### src/rtl/trb_burst_reader.sv
// Burst read controller for the trace-buffer BRAM. It issues addresses, tracks the two-stage
// read pipeline and buffers returned words in a 4-entry FIFO that feeds a valid/ready stream.
module trb_burst_reader #(
    parameter int unsigned DATA_WIDTH = 32,
    parameter int unsigned ADDR_WIDTH = 8
) (
    input  logic                  clk,
    input  logic                  rst,
    input  logic                  start,
    input  logic [ADDR_WIDTH-1:0] start_addr,
    input  logic [ADDR_WIDTH:0]   length,
    input  logic                  abort,
    output logic                  busy,
    output logic                  done,
    output logic [ADDR_WIDTH-1:0] rd_addr,
    input  logic [DATA_WIDTH-1:0] rd_data,
    output logic [DATA_WIDTH-1:0] dout,
    output logic                  dout_valid,
    input  logic                  dout_ready,
    output logic                  dout_last
);

    typedef enum logic [1:0] {
        S_IDLE,
        S_FETCH,
        S_DRAIN
    } state_t;

    localparam logic [ADDR_WIDTH-1:0] ADDR_ONE = 1;
    localparam logic [ADDR_WIDTH:0]   LEN_ONE  = 1;

    state_t                  state_q, state_d;
    logic [ADDR_WIDTH-1:0]   rd_addr_q, rd_addr_d;
    logic [ADDR_WIDTH:0]     remaining_q, remaining_d;
    logic                    p1_valid_q, p1_valid_d;
    logic                    p1_last_q, p1_last_d;
    logic                    p2_valid_q, p2_valid_d;
    logic                    p2_last_q, p2_last_d;
    logic                    done_q, done_d;
    logic [DATA_WIDTH-1:0]   fifo_data_q [4];
    logic [DATA_WIDTH-1:0]   fifo_data_d [4];
    logic [3:0]              fifo_last_q, fifo_last_d;
    logic [1:0]              wr_ptr_q, wr_ptr_d;
    logic [1:0]              rd_ptr_q, rd_ptr_d;
    logic [2:0]              fifo_count_q, fifo_count_d;

    logic                    push;
    logic                    pop;
    logic [2:0]              occupancy;

    assign dout       = fifo_data_q[rd_ptr_q];
    assign dout_valid = (fifo_count_q != 3'd0);
    assign dout_last  = dout_valid & fifo_last_q[rd_ptr_q];
    assign busy       = (state_q != S_IDLE);
    assign done       = done_q;
    assign rd_addr    = rd_addr_q;

    assign push = p2_valid_q;
    assign pop  = dout_valid & dout_ready;
    // Words already committed to FIFO space: buffered plus both pipeline stages.
    assign occupancy = fifo_count_q + {2'b00, p1_valid_q} + {2'b00, p2_valid_q};

    always_comb begin
        state_d      = state_q;
        rd_addr_d    = rd_addr_q;
        remaining_d  = remaining_q;
        p1_valid_d   = 1'b0;
        p1_last_d    = 1'b0;
        p2_valid_d   = p1_valid_q;
        p2_last_d    = p1_last_q;
        done_d       = 1'b0;
        fifo_data_d  = fifo_data_q;
        fifo_last_d  = fifo_last_q;
        wr_ptr_d     = wr_ptr_q;
        rd_ptr_d     = rd_ptr_q;
        fifo_count_d = fifo_count_q;

        if (push) begin
            fifo_data_d[wr_ptr_q] = rd_data;
            fifo_last_d[wr_ptr_q] = p2_last_q;
            wr_ptr_d              = wr_ptr_q + 2'd1;
        end
        if (pop) begin
            rd_ptr_d = rd_ptr_q + 2'd1;
        end
        if (push && !pop) begin
            fifo_count_d = fifo_count_q + 3'd1;
        end else if (!push && pop) begin
            fifo_count_d = fifo_count_q - 3'd1;
        end

        unique case (state_q)
            S_IDLE: begin
                if (start) begin
                    if (length == '0) begin
                        done_d = 1'b1;
                    end else begin
                        state_d     = S_FETCH;
                        rd_addr_d   = start_addr;
                        remaining_d = length - LEN_ONE;
                        p1_valid_d  = 1'b1;
                        p1_last_d   = (length == LEN_ONE);
                    end
                end
            end
            S_FETCH: begin
                if (remaining_q == '0) begin
                    state_d = S_DRAIN;
                end else if (occupancy < 3'd4) begin
                    rd_addr_d   = rd_addr_q + ADDR_ONE;
                    remaining_d = remaining_q - LEN_ONE;
                    p1_valid_d  = 1'b1;
                    p1_last_d   = (remaining_q == LEN_ONE);
                    if (remaining_q == LEN_ONE) begin
                        state_d = S_DRAIN;
                    end
                end
            end
            S_DRAIN: begin
                if (pop && fifo_last_q[rd_ptr_q]) begin
                    state_d = S_IDLE;
                    done_d  = 1'b1;
                end
            end
            default: state_d = S_IDLE;
        endcase

        // Abort overrides everything, including a start or a final transfer in the same cycle.
        if (abort) begin
            state_d      = S_IDLE;
            remaining_d  = '0;
            p1_valid_d   = 1'b0;
            p1_last_d    = 1'b0;
            p2_valid_d   = 1'b0;
            p2_last_d    = 1'b0;
            done_d       = 1'b0;
            wr_ptr_d     = '0;
            rd_ptr_d     = '0;
            fifo_count_d = '0;
            rd_addr_d    = rd_addr_q;
        end
    end

    always_ff @(posedge clk or posedge rst) begin
        if (rst) begin
            state_q      <= S_IDLE;
            rd_addr_q    <= '0;
            remaining_q  <= '0;
            p1_valid_q   <= 1'b0;
            p1_last_q    <= 1'b0;
            p2_valid_q   <= 1'b0;
            p2_last_q    <= 1'b0;
            done_q       <= 1'b0;
            for (int unsigned i = 0; i < 4; i++) begin
                fifo_data_q[i] <= '0;
            end
            fifo_last_q  <= '0;
            wr_ptr_q     <= '0;
            rd_ptr_q     <= '0;
            fifo_count_q <= '0;
        end else begin
            state_q      <= state_d;
            rd_addr_q    <= rd_addr_d;
            remaining_q  <= remaining_d;
            p1_valid_q   <= p1_valid_d;
            p1_last_q    <= p1_last_d;
            p2_valid_q   <= p2_valid_d;
            p2_last_q    <= p2_last_d;
            done_q       <= done_d;
            fifo_data_q  <= fifo_data_d;
            fifo_last_q  <= fifo_last_d;
            wr_ptr_q     <= wr_ptr_d;
            rd_ptr_q     <= rd_ptr_d;
            fifo_count_q <= fifo_count_d;
        end
    end

endmodule
### config.mk
export PLATFORM = ihp-sg13g2
export DESIGN_NAME = trb_burst_reader
export DESIGN_NICKNAME = d
export VERILOG_FILES = /design/src/rtl/trb_burst_reader.sv
export SDC_FILE = /design/constraint.sdc
export NUM_CORES = 1
export LEC_CHECK = 0
export CAP_MARGIN = 30
export CELL_PAD_IN_SITES_DETAIL_PLACEMENT = 0
export CELL_PAD_IN_SITES_GLOBAL_PLACEMENT = 2
export CORE_MARGIN = 18
export CORE_UTILIZATION = 47
export CTS_BUF_LIST = sg13g2_buf_8
export DETAILED_ROUTE_END_ITERATION = 10
export DONT_BUFFER_PORTS = 1
export PLACE_DENSITY_LB_ADDON = 0.2
export SYNTH_ARGS = -nofsm -noshare
export SYNTH_HDL_FRONTEND = slang
export SYNTH_SLANG_ARGS = --single-unit
### constraint.sdc
create_clock -name clk -period 5.23 [get_ports clk]
set_clock_uncertainty 0.1 [all_clocks]
set_input_delay 1.569 -clock clk [delete_from_list [all_inputs] [get_ports clk]]
set_output_delay 1.569 -clock clk [all_outputs]
set_load 0.05 [all_outputs]
==> summary.txt, run 1 <==
Run status
  • Outcome: complete, but fails checks
  • Failing checks: fanout limit

Yosys
  • Area fraction in compound gates after synthesis: 4.74%
  • Post-synthesis xor/xnor area fraction: 1.35%
  • Netlist cell types: 29
  • Syn nets: 642
  • Synth Warn #: 1
  • Largest family of logic cells by synthesized area: multiplexers
  • Post-synth top flop: dfrbpq_1
  • Multiplexer share of the synthesized area: 26.0%
  • Avg Inst Size Synth: 23.9 um^2
  • Post-synthesis simple-gate area fraction: 7.49%
  • Synthesized cell area: 14000 um^2
  • Synth Instances: 588
  • Synth Register Bits: 163
  • Seq/Total Area, Yosys: 56.9%

Floorplanning
  • Row count: 45
  • Boundary Pins: 98
  • Initial Util: 47.8%
  • Die Span X: 209 um
  • Die height: 209 um
  • DIE AREA: 43600 um^2
  • Tapcell Cnt: 0
  • Core Area: 29300 um^2

Place
  • DPL Wire Length: 18100 um
  • # port buffers: 0
  • RePlAce Congestion: 0.518

Global routing
  • Total global routing overflow: 0
  • Tot GR Track Use: 7.65%
  • Initial antenna violation count: 0
  • First-pass GRT wire length: 37800 um
  • Vias in the first global route: 5331
  • Largest net degree at the start of global routing: 23

Worst setup path
  • Critical path startpoint category: flop
  • Worst r2r path cells: 6
  • FF-to-FF Start: p2_valid_q
  • Critical path class: reg2out
  • CP arrival: 1700 ps
  • Worst Path Max Fanout: 8
  • R2R setup slack: 3090 ps
  • Critical path endpoint category: output pin
  • Critical Path RT: 3560 ps
  • Reg2reg end: fifo_data_q[115]

Clock tree
  • Reg clk slew, reported paths: 30 ps
  • Postcts setup bufs: 0
  • # resized after CTS: 0
  • Htree depth: 5
  • Post-CTS Hold Buffers: 0
  • CTS buffer count: 49
  • Num Clock Sinks: 163
  • CTS tree: built
  • Max clock buf depth: 3
  • CTS root buf: buf_8
  • Worst skew pair latency: 300 ps

Route
  • Drt pass-1 iters: 4
  • DRT antenna net count: 0
  • Via count: 4788
  • DRC violation count after routing: 0
  • Final wirelength: 24400 um
  • Post-DR wirelength/cell: 37.0 um
  • DR iter-0 viols: 171
  • DR vias/cell: 7.25

Worst hold path
  • Hold EP: p2_last_q
  • Hold Path Stages: 1
  • Worst Hold Class: reg2reg
  • Hold_sp: p1_last_q

Timing
  • Pins over their fanout limit: 1
  • Setup TNS: 0 ps
  • Fmax: 296 MHz
  • Final hold vios: 0
  • Slew HR: 69.6%
  • RSZ-0062 raised after global routing: false
  • Final setup violation count: 0
  • Min Clock Period, post-route: 3370 ps
  • Worst slew pin tran: 763 ps
  • Crit share post-route: 64.5%
  • Max Slew Vio Count: 0

Pwr
  • Gate power share: 23.8%
  • Leak: 988 nW
  • Clock share of power: 22.8%
  • Max VDD drop: 3310 uV
  • Pwr/cell area: 303 nW/um^2
  • Final Total Pwr: 4.63 mW
  • Net Sw Frac: 26.8%
  • Register share of total power: 53.4%
  • P_int: 3.39 mW
  • Switch Pwr: 1.24 mW

Layout
  • Share of cells above drive strength 1: 8.18%
  • ANT cells: 0
  • Fill cells: 1518
  • Final Core Density: 52.1%
  • Final nets: 713
  • Area delta synth->final: 8.94%

Run
  • Maximum Capacitance Violations: 0
==> power groups by stage <==
stage / combinational (mW) / clock (mW) / sequential, mW
6_report: 1.10 / 1.06 / 2.47
5_1_grt: 1.18 / 1.12 / 2.51
4_1_cts: 1.11 / 1.06 / 2.48
3_3_place_gp: 1.10 / 0 / 2.48
2_1_floorplan: 0.972 / 0 / 2.43
3_5_place_dp: 1.11 / 0 / 2.49
==> placed cells by master, fill, tap and decap left out, types with 4 or more instances in the layout <==
master    netlist  routed
dfrbpq_1      163     163
mux2_1        132     132
buf_1          38      65
buf_8           2      49
o21ai_1        34      34
mux4_1         33      33
nand2_1        24      24
nand3_1        23      23
inv_1          17      20
nor2_1         20      20
a21oi_1        16      16
nor2b_1        12      12
nor3_1         11      11
a22oi_1        11      11
xnor2_1         7       7
and2_1          6       6
xor2_1          6       6
a21o_1          5       5
or2_1           5       5
nand3b_1        4       4
==> cell usage after synthesis, drive strengths merged, types with 7 or more instances <==
| cell type | n | share of area [%] |
|---|---|---|
| mux4 | 33 | 9.0 |
| a22oi | 11 | 0.85 |
| nor2 | 20 | 1.0 |
| nor2b | 12 | 0.78 |
| mux2 | 132 | 17 |
| nand3 | 23 | 1.5 |
| nand2 | 24 | 1.2 |
| a21oi | 18 | 1.2 |
| o21ai | 34 | 2.2 |
| nor3 | 11 | 0.71 |
| xnor2 | 7 | 0.72 |
| buf | 45 | 2.8 |
| dfrbpq | 163 | 57 |
| inv | 17 | 0.66 |
==> metrics by stage <==
step / area, um^2 / instances / setup WS [ps] / hold slack (ps)
after floorplan: 14000 / 588 / 580 / 146
after global placement: 14100 / 608 / 2200 / 153
after detailed placement: 14100 / 608 / 2170 / 158
after CTS: 15300 / 660 / 1840 / 171
after global routing: 15300 / 660 / 1780 / 185
final: 15300 / 660 / 1860 / 164
==> critical path: stages (launching register included) <==
cell	delay, ps
dfrbpq_1	170
buf_1	340
buf_1	410
mux4_1	480
==> state kept, by name, indices dropped and copies added (netlist names) <==
| name | flops |
|---|---|
| fifo_data_q | 128 |
| fifo_count_q | 3 |
| done | 1 |
| p2_valid_q | 1 |
| state_q | 2 |
| rd_ptr_q | 2 |
| remaining_q | 9 |
| fifo_last_q | 4 |
| rd_addr | 8 |
| p1_valid_q | 1 |
| wr_ptr_q | 2 |
| p1_last_q | 1 |
| p2_last_q | 1 |
==> logic make-up (layout without fill, tap and decap cells) <==
| family | Yosys count | count (layout) |
|---|---|---|
| AOI/OAI and AO/OA | 68 | 68 |
| xor gates and xnor gates | 13 | 13 |
| buffers and inverters | 62 | 134 |
| DFF | 163 | 163 |
| muxes | 165 | 165 |
| and+or+nand+nor | 117 | 117 |
==> metal layers <==
layer   up-vias  global-route usage [%]  wire, um
Metal3       43                    12.5     11300
Metal4        2                  0.0818       223
Metal2     2305                    18.7     12900
Metal5        -                       0         2
Metal1     2438                       -         -
==> cell type report <==
cell class | instances | area, um^2 | area share [%]
clock buffer | 49 | 1160 | 7.56
clock inverter | 3 | 16.3 | 0.107
inverter | 17 | 92.5 | 0.606
multi-input combinational | 363 | 5560 | 36.4
sequential | 163 | 7990 | 52.3
timing repair buffer | 65 | 472 | 3.09
==> how the worst max path moves through the flow <==
stage | start | cells past startpoint | end
after floorplan | rst | 1 | done
after global placement | rd_ptr_q[1] | 3 | dout[21]
after detailed placement | rd_ptr_q[1] | 3 | dout[20]
after CTS | rd_ptr_q[1] | 3 | dout[20]
after global routing | rd_ptr_q[1] | 3 | dout[25]
final | rd_ptr_q[1] | 3 | dout[25]
Note: power is estimated with default switching activity, not from simulation.
==> run 2, diff against run 1 <==
Settings changed: CORE_UTILIZATION 47 to 42.
Clock period 5.23 ns to 3.1 ns, I/O delays scaled along.
==> summary.txt, run 2 (synthesis results as in run 1) <==
Place
  • Dpl cells: 611
  • DPL Wire Length: 18700 um
  • Worst slack at placement: 712 ps
  • # port buffers: 0
  • RePlAce Congestion: 0.513

Layout
  • ANT cells: 0
  • Fill cells: 1834
  • Final nets: 716
  • Most common cell after layout, fill and taps aside: dfrbpq_1
  • Most frequent cells in the layout: dfrbpq_1, mux2_1, buf_1, buf_8, o21ai_1
  • Multi-input logic area: 5560 um^2
  • Final non-filler cell total: 663
  • Biggest register: fifo_data_q
  • Area delta synth->final: 9.16%
  • Number of flip-flops in the largest register: 128
  • Share of cells above drive strength 1: 8.90%
  • Register area: 7990 um^2

Clock tree
  • Htree depth: 5
  • Worst skew pair latency: 300 ps
  • CTS buffer count: 49
  • Max clock buf depth: 3
  • Postcts setup bufs: 0
  • Reg clk slew, reported paths: 30 ps
  • Post-CTS Hold Buffers: 0
  • CTS root buf: buf_8
  • CTS tree: built
  • # resized after CTS: 0
  • Num Clock Sinks: 163

Route
  • DRT antenna net count: 0
  • Post-DR wirelength/cell: 38.1 um
  • DR iter-0 viols: 237
  • DR vias/cell: 7.17
  • Max layer used: Metal4
  • Final wirelength: 25300 um
  • Metal2 Routed Length: 13300 um
  • DRC violation count after routing: 0
  • Drt pass-1 iters: 4
  • Routed wl Metal4: 209 um
  • Metal3 wire len: 11700 um
  • Via count: 4753

Floorplanning
  • Die Span X: 219 um
  • Tapcell Cnt: 0
  • DIE AREA: 47800 um^2
  • Row count: 48
  • Initial Util: 42.4%
  • Die height: 219 um
  • Core Area: 33100 um^2
  • Boundary Pins: 98

Timing
  • Final setup violation count: 0
  • Pins over their fanout limit: 1
  • Crit share post-route: 80.7%
  • RSZ-0062 raised after global routing: false
  • Slew HR: 80.0%
  • Final worst setup slack: 598 ps
  • Final hold vios: 0
  • Setup TNS: 0 ps
  • Min Clock Period, post-route: 2500 ps
  • Worst slew pin tran: 502 ps
  • Fmax: 400 MHz
  • Max Slew Vio Count: 0

Global routing
  • Vias in the first global route: 5329
  • Tot GR Track Use: 7.19%
  • Total global routing overflow: 0
  • First-pass GRT wire length: 39400 um
  • Largest net degree at the start of global routing: 23
  • Initial antenna violation count: 0

Run status
  • Failing checks: fanout limit
  • Outcome: complete, but fails checks

Worst setup path
  • CP max stage cell: dfrbpq_1
  • CP arrival: 1470 ps
  • Critical path endpoint category: output pin
  • Worst Path Max Fanout: 8
  • Critical path startpoint category: flop
  • Crit path cell chain: buf_2 -> buf_1 -> mux4_1
  • Critical Path RT: 2070 ps
  • Critical path class: reg2out
  • Largest stage delay on the critical path: 330 ps

Pwr
  • Max VDD drop: 5680 uV
  • Pwr/cell area: 511 nW/um^2
  • Leak: 1220 nW

Worst hold path
  • Worst Hold Class: reg2reg

Run
  • Maximum Capacitance Violations: 0
-- run 2: per-layer routing --
layer	track usage [%]	vias to the layer above
Metal1	-	2444
Metal2	17.4	2275
Metal3	11.9	34
Metal4	0	0
Metal5	0	-
-- run 2: worst max-delay path, delay by kind of cell, from the launching register on --
| family | cells | cell delay, ps |
|---|---|---|
| buffers and inverters | 2 | 510 |
| multiplexers | 1 | 330 |
| flip-flops | 1 | 330 |
-- run 2: area by class of cell --
class,instances,share of cell area [%]
sequential,163,52.2
multi-input combinational,363,36.3
clock buffer,49,7.55
timing repair buffer,68,3.27
inverter,17,0.616
clock inverter,3,0.107
-- run 2: stage by stage --
stage / power (mW) / utilization [%] / hold slack (ps) / area (um^2)
after detailed placement: 6.08 / 42.7 / 151 / 14100
final: 7.83 / 46.3 / 156 / 15300
after global placement: 6.05 / 42.7 / 146 / 14100
after global routing: 8.14 / 46.3 / 171 / 15300
after floorplan: 5.72 / - / 146 / 14000
after CTS: 7.88 / 46.3 / 159 / 15300
-- run 2: final timing paths --
path                       cells past startpoint  slack (ps)         from          endpoint
hold / removal                                 1         160    p1_last_q         p2_last_q
max in group asynchronous                      4        1420          rst   fifo_data_q[54]
setup / recovery                               3         600  rd_ptr_q[1]          dout[29]
min in group asynchronous                      1         720          rst        rd_addr[4]
hold reg to reg                                1         160    p1_last_q         p2_last_q
setup reg to reg                               7        1340   p2_valid_q  fifo_data_q[121]
-- run 2: where the power goes --
part	switching (mW)	internal, mW
Combinational	1.09	0.757
Clock	0.632	1.16
Sequential	0.384	3.80
Total	2.11	5.72
==> run 3, diff against run 2 <==
Clock period 3.1 ns to 2.2 ns, I/O delays scaled along.
==> summary.txt, run 3 (synthesis results as in run 1) <==
Route
  • DRC violation count after routing: 0
  • Via count: 4841
  • Post-DR wirelength/cell: 36.6 um
  • DR vias/cell: 7.07
  • Max layer used: Metal5
  • Metal2 Routed Length: 13300 um
  • Routed wl Metal4: 309 um
  • Drt pass-1 iters: 4
  • DR iter-0 viols: 174
  • DRT antenna net count: 0
  • Final wirelength: 25100 um
  • Metal3 wire len: 11400 um

Layout
  • Share of cells above drive strength 1: 13.7%
  • Biggest register: fifo_data_q
  • Most frequent cells in the layout: dfrbpq_1, mux2_1, buf_8, buf_1, o21ai_1
  • Final non-filler cell total: 685
  • Cell area after layout: 15900 um^2
  • Most common cell after layout, fill and taps aside: dfrbpq_1
  • Number of flip-flops in the largest register: 128
  • Final nets: 738
  • ANT cells: 0
  • Area delta synth->final: 13.1%

Worst setup path
  • FF-to-FF Start: p2_valid_q
  • R2R setup slack: 480 ps
  • Worst Path Max Fanout: 7
  • Critical path class: reg2out
  • Reg2reg end: fifo_data_q[125]
  • CP arrival: 1280 ps
  • Critical Path RT: 1440 ps
  • Critical path startpoint category: flop
  • Worst r2r path cells: 5
  • Critical path endpoint category: output pin

Pwr
  • Switch Pwr: 3.02 mW
  • Net Sw Frac: 26.1%
  • Leak: 1200 nW
  • Gate power share: 27.4%
  • P_int: 8.53 mW
  • Max VDD drop: 6440 uV
  • Final Total Pwr: 11.5 mW
  • Pwr/cell area: 728 nW/um^2
  • Clock share of power: 21.6%
  • Register share of total power: 51.1%

Place
  • DPL Wire Length: 18700 um
  • Area post-placement: 14700 um^2
  • RePlAce Congestion: 0.512
  • # port buffers: 0
  • Dpl cells: 633

Clock tree
  • CTS root buf: buf_8
  • Worst skew pair latency: 300 ps
  • Reg clk slew, reported paths: 30 ps
  • Postcts setup bufs: 0
  • CTS buffer count: 49
  • Htree depth: 5
  • CTS tree: built
  • Num Clock Sinks: 163
  • Max clock buf depth: 3

Run status
  • Outcome: complete, but fails checks
  • Failing checks: fanout limit

Timing
  • Min Clock Period, post-route: 2040 ps
  • Max Slew Vio Count: 0
  • Slew HR: 76.9%
  • Final hold vios: 0
  • Fmax: 489 MHz
  • RSZ-0062 raised after global routing: false
  • Worst slew pin tran: 579 ps
  • Pins over their fanout limit: 1
  • Setup TNS: 0 ps
  • Final setup violation count: 0
  • Crit share post-route: 92.9%

Floorplanning
  • Row count: 48
  • Die height: 219 um
  • Initial Util: 42.4%
  • DIE AREA: 47800 um^2
  • Boundary Pins: 98
  • Core Area: 33100 um^2
  • Die Span X: 219 um
  • Tapcell Cnt: 0

Run
  • Maximum Capacitance Violations: 0

Global routing
  • Initial antenna violation count: 0
  • Tot GR Track Use: 7.11%
  • First-pass GRT wire length: 39000 um
  • Vias in the first global route: 5331
  • Largest net degree at the start of global routing: 23
  • Total global routing overflow: 0

Worst hold path
  • Hold Path Stages: 1
  • Hold_sp: p1_last_q
  • Hold EP: p2_last_q
  • Worst Hold Class: reg2reg
-- run 3: power groups by stage --
stage          sequential (mW)  clock [mW]  combinational [mW]
2_1_floorplan             5.74           0                2.31
3_3_place_gp              5.90           0                3.18
3_5_place_dp              5.94           0                3.19
4_1_cts                   5.91        2.53                3.21
5_1_grt                   5.99        2.66                3.38
6_report                  5.90        2.49                3.16
-- run 3: worst max path at each step --
| stage | start | end | slack, ps | cells past startpoint |
|---|---|---|---|---|
| 2_1_floorplan | rd_ptr_q[1] | dout[10] | 290 | 3 |
| 3_5_place_dp | length[4] | rd_addr[5] | 340 | 7 |
| 4_1_cts | rd_ptr_q[1] | dout[5] | 50 | 2 |
| 5_1_grt | rd_ptr_q[0] | dout[6] | 60 | 3 |
| 6_report | rd_ptr_q[0] | dout[6] | 160 | 3 |
| 3_3_place_gp | length[4] | rd_addr[0] | 360 | 7 |
-- run 3: repair_timing --
action,CTS,global route
endpoints found under the hold margin,0,0
gates resized for setup,0,1
setup endpoints to repair,0,6
hold buffers,0,0
-- run 3: layout make-up --
class                   instances  area, um^2
clock buffers                  49        1160
clock inverters                 3        16.3
fillers                      1809       17200
inverters                      17        98.0
multi-input cells             363        5560
flip-flops and latches        163        7990
repair buffers                 90        1050
-- run 3: through the flow --
stage          hold slack [ps]  util [%]  setup WS, ps
3_3_place_gp               154      44.4           360
5_1_grt                    173      47.9          57.9
3_5_place_dp               151      44.4           337
2_1_floorplan              146         -           285
4_1_cts                    163      47.9          49.9
6_report                   160      47.9           157
-- run 3: metal layers --
metal | vias to the layer above | global-route usage (%)
Metal2 | 2318 | 17.3
Metal4 | 3 | 0.0922
Metal3 | 36 | 11.7
Metal1 | 2484 | -
Metal5 | - | 0
-- run 3: worst max-delay path, stage by stage (launching register included) --
cell and delay, ps:
dfrbpq_1 300, buf_2 190, buf_2 180, mux4_1 310
